<file path="config.mk">
export PLATFORM = asap7
export DESIGN_NAME = piso_shift_register
export DESIGN_NICKNAME = d
export VERILOG_FILES = /design/src/rtl/piso_shift_register.sv
export SDC_FILE = /design/constraint.sdc
export NUM_CORES = 1
export LEC_CHECK = 0
export BUFFER_PORTS_ARGS = -buffer_cell BUFx4_ASAP7_75t_R
export CAP_MARGIN = 15
export CORE_MARGIN = 1
export CORE_UTILIZATION = 45
export CORNER = TC
export DETAILED_ROUTE_END_ITERATION = 7
export PLACE_DENSITY_LB_ADDON = 0.2
export SLEW_MARGIN = 25
export SYNTH_ARGS = -nofsm -noshare
export SYNTH_HDL_FRONTEND = slang
export SYNTH_SLANG_ARGS = --single-unit
</file>
<file path="constraint.sdc">
# times in ps, capacitances in fF
create_clock -name CLK -period 205 [get_ports CLK]
set_input_delay 20.5 -clock CLK [delete_from_list [all_inputs] [get_ports CLK]]
set_output_delay 20.5 -clock CLK [all_outputs]
set_load 5 [all_outputs]
</file>
<file path="src/rtl/piso_shift_register.sv">
// piso_shift_register: parallel-in serial-out shifter with valid/ready load, stallable shift, DONE pulse
// Ports: CLK/RST (async, active-high) clock and reset; DIN/LOAD_VALID/LOAD_READY word load handshake;
//        ENABLE shift enable; Q/Q_Prime registered serial bit and its complement;
//        BUSY high while shifting; DONE one-cycle pulse after the final bit period.
module piso_shift_register #(
    parameter int WIDTH     = 8,
    parameter bit MSB_FIRST = 1'b1
) (
    input  logic             CLK,
    input  logic             RST,
    input  logic [WIDTH-1:0] DIN,
    input  logic             LOAD_VALID,
    output logic             LOAD_READY,
    input  logic             ENABLE,
    output logic             Q,
    output logic             Q_Prime,
    output logic             BUSY,
    output logic             DONE
);
    localparam int CW = $clog2(WIDTH);
    typedef enum logic {IDLE, SHIFT} state_t;
    state_t           state_q, state_d;
    logic [WIDTH-1:0] sreg_q, sreg_d, sreg_adv;
    logic [CW-1:0]    cnt_q, cnt_d;
    logic             q_q, q_d, qp_q, done_q, done_d;
    logic             last;
    // The bit on Q is always the head of the shift register, so advancing
    // means shifting toward the head end and presenting the new head.
    function automatic logic head(input logic [WIDTH-1:0] x);
        return MSB_FIRST ? x[WIDTH-1] : x[0];
    endfunction
    assign sreg_adv = MSB_FIRST ? sreg_q << 1 : sreg_q >> 1;
    assign last     = cnt_q == CW'(WIDTH - 1);
    always_ff @(posedge CLK or posedge RST) begin
        if (RST) begin
            state_q <= IDLE;
            sreg_q  <= '0;
            cnt_q   <= '0;
            q_q     <= 1'b0;
            qp_q    <= 1'b1;
            done_q  <= 1'b0;
        end else begin
            state_q <= state_d;
            sreg_q  <= sreg_d;
            cnt_q   <= cnt_d;
            q_q     <= q_d;
            qp_q    <= ~q_d;
            done_q  <= done_d;
        end
    end
    always_comb begin
        state_d = state_q;
        sreg_d  = sreg_q;
        cnt_d   = cnt_q;
        q_d     = q_q;
        done_d  = 1'b0;
        if (state_q == IDLE) begin
            q_d = 1'b0;
            if (LOAD_VALID) begin
                sreg_d  = DIN;
                cnt_d   = '0;
                q_d     = head(DIN);
                state_d = SHIFT;
            end
        end else if (ENABLE) begin
            if (last) begin
                q_d     = 1'b0;
                done_d  = 1'b1;
                state_d = IDLE;
            end else begin
                sreg_d = sreg_adv;
                cnt_d  = cnt_q + CW'(1);
                q_d    = head(sreg_adv);
            end
        end
    end
    always_comb begin
        LOAD_READY = state_q == IDLE;
        BUSY       = state_q == SHIFT;
        Q          = q_q;
        Q_Prime    = qp_q;
        DONE       = done_q;
    end
endmodule

</file>
==> results.txt, run 1 <==
M4 WL -> 17 um
Setup CP Type -> reg2reg
Net Sw Power -> 191.7 uW
Compound-Gate Fraction of Synth Area -> 0.1949
Failing checks -> negative setup slack
Routed length per instance -> 1.340 um
M2 wire length -> 79 um
Comb power frac -> 0.594
Clock Latency Late Sink -> 42 ps
Sequential share of the synthesized area -> 0.4926
Synth Cell Area -> 10.78 um^2
Number of DRC markers in iteration 0 -> 10
Fillers -> 131
Final Hold Vio Count -> 0
Setup ws final -> -17.12 ps
Worst path max stage delay -> 63 ps
Routed WL -> 201 um
Dpl cells -> 141
Internal Pwr Total -> 306.0 uW
Critical Path Sink Type -> register
PwrDens -> 33,140 mW/mm^2
Router iterations before antenna repair -> 2
Worst Tran Pin Value -> 121.3 ps
Root buffer cell -> BUFx2
RSZ-0062 raised after global routing -> true
Post-synthesis cell count -> 76
GPL Wtd Cong -> 0.4671
PortBufs -> 16
Status -> finished, violations left
Synth cell types -> 17
Placed Area -> 13.98 um^2
Final net count -> 130
Num ports -> 17
Slew headroom -> 0.6209
Yosys Warn Count -> 1
H-tree depth -> 1
Via count -> 799
Clock power share -> 0.082
Critical Path, Cell by Cell -> BUFx3 -> NOR2x1 -> AO221x1 -> BUFx6f -> NAND2x1 -> OA21x2
# rows -> 17
Starting Density -> 0.4830
Final Instance Area -> 15.02 um^2
Tmin final -> 222.1 ps
N_diodes -> 0
F_max -> 4.502 GHz
Simple-gate area share of the yosys netlist -> 0.1949
Endpoints failing setup -> 8
GR Overflow Total -> 0
Die Width -> 6.893 um
Clock Sinks -> 14
Via-to-Cell Ratio -> 5.327
Largest family of logic cells by synthesized area -> compound AO/OA/AOI/OAI gates
Fraction of layout cells with a size suffix above 1 -> 0.3793
First-pass GRT wire length -> 345 um
P_leak -> 11.18 nW
Vias in the first global route -> 804
CTS Buf Count -> 3
Post-route clock period utilization -> 1.084
DRC violations left -> 0
Area growth syn-to-layout -> 39.37%
Core Box Area -> 22.31 um^2
Register share of total power -> 0.325
Clk_skew -> 2.603 ps
Slowest CP cell -> DFFASRHQNx1
Antenna Nets Post-Route -> 0
Clk buf depth -> 2
Startpoint types -> register
Switching Fraction -> 0.3851
Crit Path Max Fanout -> 7
Die height -> 6.893 um
Die Area -> 47.51 um^2
GRT Total Usage -> 0.05718
Highest metal used -> M5
Post-route insts no fill -> 150
Worst vdd ir -> 12.16 mV
Hold/Removal Path Class -> in2reg
Adder-Cell Fraction of Synth Area -> 0
Hold Buf Count CTS -> 0
Pins Over Slew Limit -> 0
Worst path arrival time -> 248 ps
CTS tree -> done
Worst-path clk slew -> 25 ps
Flops & latches, synth -> 14
Required time of the critical path -> 231 ps
Pin count of the biggest net entering global routing -> 15
DP HPWL -> 141 um
M3 WL post-DR -> 93 um
Max_cap viols -> 0
Avg Inst Size Synth -> 0.1418 um^2
Post-synthesis share of cell area spent on xor and xnor gates -> 0
## repair_timing
action | 4_1_cts | 5_1_grt
gates cloned | 1 | 1
endpoints found under the setup margin | 16 | 12
setup buffers | 4 | 1
pin swaps | 1 | 2
resized for setup | 6 | 6
## cell type report
class / instances / area, um^2 / area share
sequential: 14 / 5.307 / 0.3534
multi-input combinational: 44 / 4.316 / 0.2874
timing repair buffer: 28 / 2.945 / 0.1961
tap: 34 / 0.9914 / 0.06602
inverter: 13 / 0.6269 / 0.04175
tie: 14 / 0.6124 / 0.04078
clock buffer: 3 / 0.2187 / 0.01456
## metal layers
layer,track usage,vias up
M7,0,-
M6,0,0
M5,0.02977,0
M4,0.01973,12
M3,0.1048,50
M2,0.1285,428
M1,-,309
## power groups by stage
stage          clock [mW]  sequential [mW]  combinational [mW]
4_1_cts            0.0399            0.161               0.285
3_3_place_gp            0            0.165               0.251
3_5_place_dp            0            0.166               0.253
6_report           0.0406            0.162               0.295
5_1_grt            0.0429            0.164               0.309
2_1_floorplan           0            0.168               0.212
## cells in the mapped netlist
cell type,instances,area share
AND2x2,3,0.024
AND3x1,5,0.041
AO21x1,10,0.081
AO221x1,2,0.027
AOI21x1,1,0.011
AOI221x1,1,0.019
BUFx12f,1,0.024
BUFx2,1,0.0068
BUFx6f,2,0.027
DFFASRHQNx1,14,0.49
INVx1,11,0.045
INVx2,2,0.011
NAND2x1,6,0.049
NOR2x1,8,0.065
OA21x2,6,0.057
OR3x1,2,0.016
TIEHIx1,1,0.0041
## logic make-up (layout without fill, tap and decap cells)
family	Yosys count	after routing
buffers and inverters	17	44
other	1	14
and+or+nand+nor	24	24
DFF	14	14
AOI/OAI and AO/OA	20	20
## critical path, delay by kind of cell (launching register included)
family / cells / cell delay, ps
buffers and inverters: 2 / 53
AO/OA/AOI/OAI: 2 / 64
AND/OR/NAND/NOR: 2 / 24
flip-flops: 1 / 63
## cell usage in the layout, fill, tap and decap left out
cell and count:
OR3x1 2, DFFASRHQNx1 14, AO21x1 10, AND2x2 3, INVx2 1, AND3x1 5, BUFx4 14, NOR2x2 1
AO221x1 2, BUFx6f 5, OA21x2 6, INVx1 11, BUFx4f 1, NOR2x1 7, NAND2x1 5, BUFx2 5
INVx4 1, AOI21x1 1, BUFx3 6, NAND2x2 1, TIEHIx1 14, AOI221x1 1
## state kept, by name, summed over array words and instances (netlist names)
signal   count
Q_Prime      1
cnt_q        3
sreg_q       7
DONE         1
Q            1
BUSY         1
## stage by stage
stage	worst slack, ps	util	setup TNS, ps	hold slack, ps	total power [mW]
floorplan	-43.87	-	-348.7	28.69	0.3799
global placement	-15.29	0.6268	-94.51	53.68	0.4163
detailed placement	-21.65	0.6268	-181.6	53.60	0.4194
CTS	-19.19	0.6634	-128.1	4.517	0.4854
global route	-22.99	0.6732	-158.0	4.082	0.5159
finish	-17.12	0.6732	-106.8	3.708	0.4976
## worst paths after layout
check / startpoint / end / slack [ps] / cells past startpoint
max in group asynchronous: RST / Q_Prime$_DFF_PP1_ / 138 / 2
max: BUSY$_DFF_PP0_ / sreg_q[5]$_DFFE_PP0P_ / -17 / 6
min in group asynchronous: RST / Q$_DFF_PP0_ / 10 / 2
min: DIN[7] / Q_Prime$_DFF_PP1_ / 4 / 2
max reg2reg: BUSY$_DFF_PP0_ / sreg_q[5]$_DFFE_PP0P_ / -17 / 6
min reg2reg: sreg_q[0]$_DFFE_PP0P_ / sreg_q[0]$_DFFE_PP0P_ / 69 / 2
Note: power is estimated with default switching activity, not from simulation.
==> run 2: changes to the inputs <==
RECOVER_POWER = 50   (was default)
clock period = 180 ps   (was 205 ps; I/O delays follow)
==> results.txt, run 2 (synthesis results as in run 1) <==
Status -> finished, violations left
Failing checks -> negative setup slack
Top flop regs -> sreg_q: 7 flops, cnt_q: 3 flops
Die height -> 6.893 um
Reg2reg setup slack -> -40 ps
GPL Wtd Cong -> 0.4696
Routed WL -> 185 um
Crit path capture -> sreg_q[5]$_DFFE_PP0P_
Dpl cells -> 141
Worst Tran Pin Value -> 122.0 ps
Worst path arrival time -> 247 ps
Antenna Nets Post-Route -> 0
Number of DRC markers in iteration 0 -> 14
Startpoint types -> register
Pin count of the biggest net entering global routing -> 16
# rows -> 17
Routed length per instance -> 1.233 um
Tmin final -> 220.0 ps
Num ports -> 17
Placed Area -> 13.98 um^2
Clock Latency Late Sink -> 43 ps
DRC violations left -> 0
Register share of total power -> 0.317
H-tree depth -> 1
Post-route insts no fill -> 150
Final net count -> 129
Root buffer cell -> BUFx2
Router iterations before antenna repair -> 3
First-pass GRT wire length -> 308 um
GRT Total Usage -> 0.05100
DP HPWL -> 139.5 um
Min Hold Slack -> 5.187 ps
End-of-flow core utilization -> 0.6876
Commonest non-fill, non-tap cells in the layout -> DFFASRHQNx1, TIEHIx1, BUFx4
N_diodes -> 0
R2r worst-path depth -> 6
Clock power share -> 0.113
TNS Setup -> -419.0 ps
Final Hold Vio Count -> 0
Max reg flops -> 7
Overall Power -> 583.5 uW
Die Area -> 47.51 um^2
Clk_skew -> 2.979 ps
Worst vdd ir -> 14.56 mV
Reg-to-reg critical path startpoint -> BUSY$_DFF_PP0_
Switching Fraction -> 0.3689
Area growth syn-to-layout -> 42.35%
Hold/Removal Path Class -> in2reg
PwrDens -> 38,040 mW/mm^2
P_leak -> 11.82 nW
Vias in the first global route -> 757
Required time of the critical path -> 207 ps
Die Width -> 6.893 um
Comb power frac -> 0.570
Reg-to-reg endpoint -> sreg_q[5]$_DFFE_PP0P_
CTS Buf Count -> 3
Clock Sinks -> 14
Internal Pwr Total -> 368.2 uW
Starting Density -> 0.4830
Pre-CTS WS -> -37.43 ps
Pins Over Slew Limit -> 0
Hold path start -> LOAD_VALID
Critical Path Sink Type -> register
Setup CP Type -> reg2reg
Crit. Startpoint -> BUSY$_DFF_PP0_
Final Instance Area -> 15.34 um^2
Net Sw Power -> 215.2 uW
Worst-path clk slew -> 26 ps
RSZ-0062 raised after global routing -> true
Setup ws final -> -40.02 ps
Endpoints failing setup -> 14
Via-to-Cell Ratio -> 5.007
Via count -> 751
GR Overflow Total -> 0
F_max -> 4.545 GHz
CTS tree -> done
Clk buf depth -> 2
Crit Path Max Fanout -> 15
Fraction of layout cells with a size suffix above 1 -> 0.3793
Most flops, register -> sreg_q
Core Box Area -> 22.31 um^2
Slew headroom -> 0.6187
Post-route clock period utilization -> 1.222
Worst Hold Depth -> 3
Max_cap viols -> 0
PortBufs -> 16
==> run 2: cell type report <==
type / count / area, um^2
fillers: 112 / 6.969
tie cells: 14 / 0.6124
flip-flops and latches: 14 / 5.307
inverters: 13 / 0.6124
multi-input cells: 44 / 4.432
well taps: 34 / 0.9914
clock buffers: 4 / 0.3937
repair buffers: 27 / 2.989
==> run 2: what timing repair did <==
item / in CTS / in global routing
gates resized for setup: 2 / 11
hold buffers: 1 / 0
setup buffers: 1 / 3
pin swaps: 0 / 0
setup endpoints to repair: 16 / 15
hold endpoints to repair: 1 / 0
==> run 2: power groups by stage <==
stage	combinational [mW]	sequential [mW]	clock, mW
2_1_floorplan	0.242	0.191	0
3_3_place_gp	0.283	0.189	0
3_5_place_dp	0.286	0.190	0
4_1_cts	0.300	0.184	0.0661
5_1_grt	0.345	0.187	0.0696
6_report	0.333	0.185	0.0661
==> run 2: worst min-delay path by stage <==
stage	endpoint	slack (ps)
6_report	BUSY$_DFF_PP0_	5
5_1_grt	BUSY$_DFF_PP0_	6
4_1_cts	BUSY$_DFF_PP0_	5
3_5_place_dp	Q_Prime$_DFF_PP1_	51
3_3_place_gp	Q_Prime$_DFF_PP1_	50
2_1_floorplan	BUSY$_DFF_PP0_	26
==> run 2: routing by layer <==
layer / up-vias / track usage / wire (um)
M7: - / 0 / 0
M6: 0 / 0 / 0
M5: 0 / 0.03327 / 8
M4: 11 / 0.01630 / 11
M3: 36 / 0.08841 / 82
M2: 396 / 0.1156 / 82
M1: 308 / - / -
==> run 2: worst max-delay path: stages, from the launching register on <==
cell         delay, ps
DFFASRHQNx1         71
BUFx6f              25
NOR2x1               9
AO221x1             34
BUFx6f              26
NAND2x1             14
OA21x2              23
==> run 3: changes to the inputs <==
ABC_AREA = 1   (was default)
CORE_ASPECT_RATIO = 0.6   (was default)
==> results.txt, run 3 <==
Status -> finished, violations left
Failing checks -> negative setup slack
Hold/Removal Path Class -> in2async
Synth Cell Area -> 12.44 um^2
R2r worst-path depth -> 7
Commonest non-fill, non-tap cell in the layout -> NAND2x1
Via count -> 950
Synth cell types -> 21
Clk buf depth -> 2
Setup CP Type -> reg2reg
Worst path max stage delay -> 66 ps
Post-synthesis cell count -> 95
Crit Path Max Fanout -> 3
Vias in the first global route -> 915
Top flop regs -> sreg_q: 7 flops, cnt_q: 3 flops
CP bufs+invs -> 2
Register share of total power -> 0.285
Routed length per instance -> 1.333 um
First-pass GRT wire length -> 400 um
Pins Over Slew Limit -> 0
Router iterations before antenna repair -> 2
Crit. Startpoint -> cnt_q[0]$_DFFE_PP0P_
Pin count of the biggest net entering global routing -> 15
Max reg flops -> 7
Comb power frac -> 0.629
Required time of the critical path -> 205 ps
GR Overflow Total -> 0
Avg Inst Size Synth -> 0.1309 um^2
Net Sw Power -> 219.3 uW
Die height -> 6.072 um
Critical Path Sink Type -> register
CTS tree -> done
Dpl cells -> 165
Worst path arrival time -> 227 ps
PortBufs -> 16
Slew headroom -> 0.6129
Area fraction of the dominant cell type after synthesis -> 0.4267
Via-to-Cell Ratio -> 5.367
F_max -> 4.962 GHz
Critical Path, Cell by Cell -> BUFx3 -> NOR2x2 -> NAND2x2 -> AOI21x1 -> BUFx3 -> NAND2x1 -> NAND2x1
M2 wire length -> 90 um
Commonest non-fill, non-tap cells in the layout -> NAND2x1, INVx1
Clock Sinks -> 14
Routed WL -> 236 um
Slowest CP cell -> DFFASRHQNx1
GRT Total Usage -> 0.06107
Fraction of layout cells with a size suffix above 1 -> 0.3826
Final Instance Area -> 18.25 um^2
Flops & latches, synth -> 14
Num ports -> 17
H-tree depth -> 1
Number of DRC markers in iteration 0 -> 6
CTS Buf Count -> 3
Reg2reg setup slack -> -22 ps
Largest cells by area after synthesis -> DFFASRHQNx1, NAND2x1, NOR2x1
Post-route clock period utilization -> 1.120
Reg-to-reg critical path startpoint -> cnt_q[0]$_DFFE_PP0P_
Yosys Warn Count -> 1
Crit. path cell count -> 7
Worst Tran Pin Value -> 123.9 ps
Startpoint types -> register
Switching Fraction -> 0.4188
RSZ-0062 raised after global routing -> true
Fillers -> 149
Leading area contributor after synthesis -> DFFASRHQNx1
Reg-to-reg endpoint -> sreg_q[4]$_DFFE_PP0P_
Clock power share -> 0.086
Internal Pwr Total -> 304.3 uW
FFs w/ async S/R, synth -> 1.000
Post-route insts no fill -> 177
Cell with the most instances after synthesis -> NAND2x1
PwrDens -> 28,690 mW/mm^2
Worst-path clk slew -> 25 ps
Max_cap viols -> 0
Core Box Area -> 25.52 um^2
M3 WL post-DR -> 113 um
Multi-input logic area -> 5.919 um^2
Starting Density -> 0.4874
Root buffer cell -> BUFx2
Sequential share of the synthesized area -> 0.4267
Clock Latency Late Sink -> 42 ps
Die Area -> 53.35 um^2
GPL Wtd Cong -> 0.4945
Die Width -> 8.786 um
Final Hold Vio Count -> 0
FF+latch area -> 5.307 um^2
P_leak -> 15.94 nW
# rows -> 14
Endpoints failing setup -> 15
Top post-synthesis cells by count -> NAND2x1, INVx1, DFFASRHQNx1
N_diodes -> 0
Tmin final -> 201.5 ps
Crit path capture -> sreg_q[4]$_DFFE_PP0P_
Top delay family on crit path -> flip-flops
DRC violations left -> 0
M4 WL -> 23 um
Setup ws final -> -21.53 ps
DP HPWL -> 170 um
Worst vdd ir -> 5.517 mV
Placed Area -> 16.48 um^2
Most used DFF post-synth -> DFFASRHQNx1
Most flops, register -> sreg_q
Area growth syn-to-layout -> 46.77%
Clk_skew -> 3.121 ps
Antenna Nets Post-Route -> 0
Final net count -> 163
## run 3: cell types whose count changed after synthesis, sizes merged, moves of 2 or more
cell	previous run	this run
OR3	2	0
AOI21	1	3
AND2	3	1
OA21	6	0
AO21	10	7
NOR2	8	12
AND3	5	1
INV	13	19
OAI21	0	3
NAND2	6	27
AO221	2	0
## run 3: metal layers
metal  share of wire  up-vias  GRT usage
M4             0.097       11    0.03290
M1                 -      375          -
M5             0.038        0    0.02003
M2              0.38      518     0.1320
M7                 0        -          0
M6                 0        0          0
M3              0.48       46     0.1146
## run 3: worst min path at each step
stage                                        to  slack (ps)  cells past startpoint
after global placement              Q$_DFF_PP0_          50                      3
after detailed placement            Q$_DFF_PP0_          51                      3
final                     sreg_q[5]$_DFFE_PP0P_           8                      2
after floorplan                     Q$_DFF_PP0_          23                      2
after global routing             BUSY$_DFF_PP0_           7                      2
after CTS                        BUSY$_DFF_PP0_           8                      2
## run 3: metrics by stage
| step | utilization | hold WS (ps) | setup slack [ps] | TNS, ps | power [mW] |
|---|---|---|---|---|---|
| floorplan | - | 23.37 | -71.95 | -771.0 | 0.3543 |
| global placement | 0.6457 | 49.81 | -33.62 | -306.0 | 0.4286 |
| detailed placement | 0.6457 | 50.64 | -37.66 | -351.9 | 0.4309 |
| CTS | 0.6943 | 8.453 | -28.15 | -337.9 | 0.5050 |
| global route | 0.7154 | 6.904 | -27.94 | -312.4 | 0.5459 |
| finish | 0.7154 | 8.239 | -21.53 | -223.4 | 0.5237 |
## run 3: final cells by class
type                            count  share of cell area
Inverter                           19             0.05112
Timing Repair Buffer               41              0.2436
Sequential cell                    14              0.2907
Clock buffer                        3             0.01198
Tie cell                           14             0.03355
Multi-Input combinational cell     58              0.3243
Tap cell                           28             0.04473
## run 3: timing repair
| action | 4_1_cts | 5_1_grt |
|---|---|---|
| pin swaps | 5 | 6 |
| hold endpoints to repair | 1 | 0 |
| hold buffers | 1 | 0 |
| setup endpoints to repair | 14 | 15 |
| setup buffers | 5 | 3 |
| gates resized for setup | 10 | 6 |
## run 3: cells by family (layout without fill, tap and decap cells)
kind of cell / Yosys count / count (layout) / synth area share
buffers and inverters: 22 / 63 / 0.1079
DFF: 14 / 14 / 0.4267
xor gates and xnor gates: 1 / 1 / 0.01290
and+or+nand+nor: 42 / 42 / 0.3200
AOI/OAI and AO/OA: 15 / 15 / 0.1290
other: 1 / 14 / 0.003517
## run 3: power by group through the flow
stage | clock network, mW | registers [mW] | logic, mW
after CTS | 0.0464 | 0.151 | 0.307
after floorplan | 0 | 0.154 | 0.200
after detailed placement | 0 | 0.154 | 0.277
after global routing | 0.0496 | 0.152 | 0.345
after global placement | 0 | 0.153 | 0.276
final | 0.0451 | 0.149 | 0.329
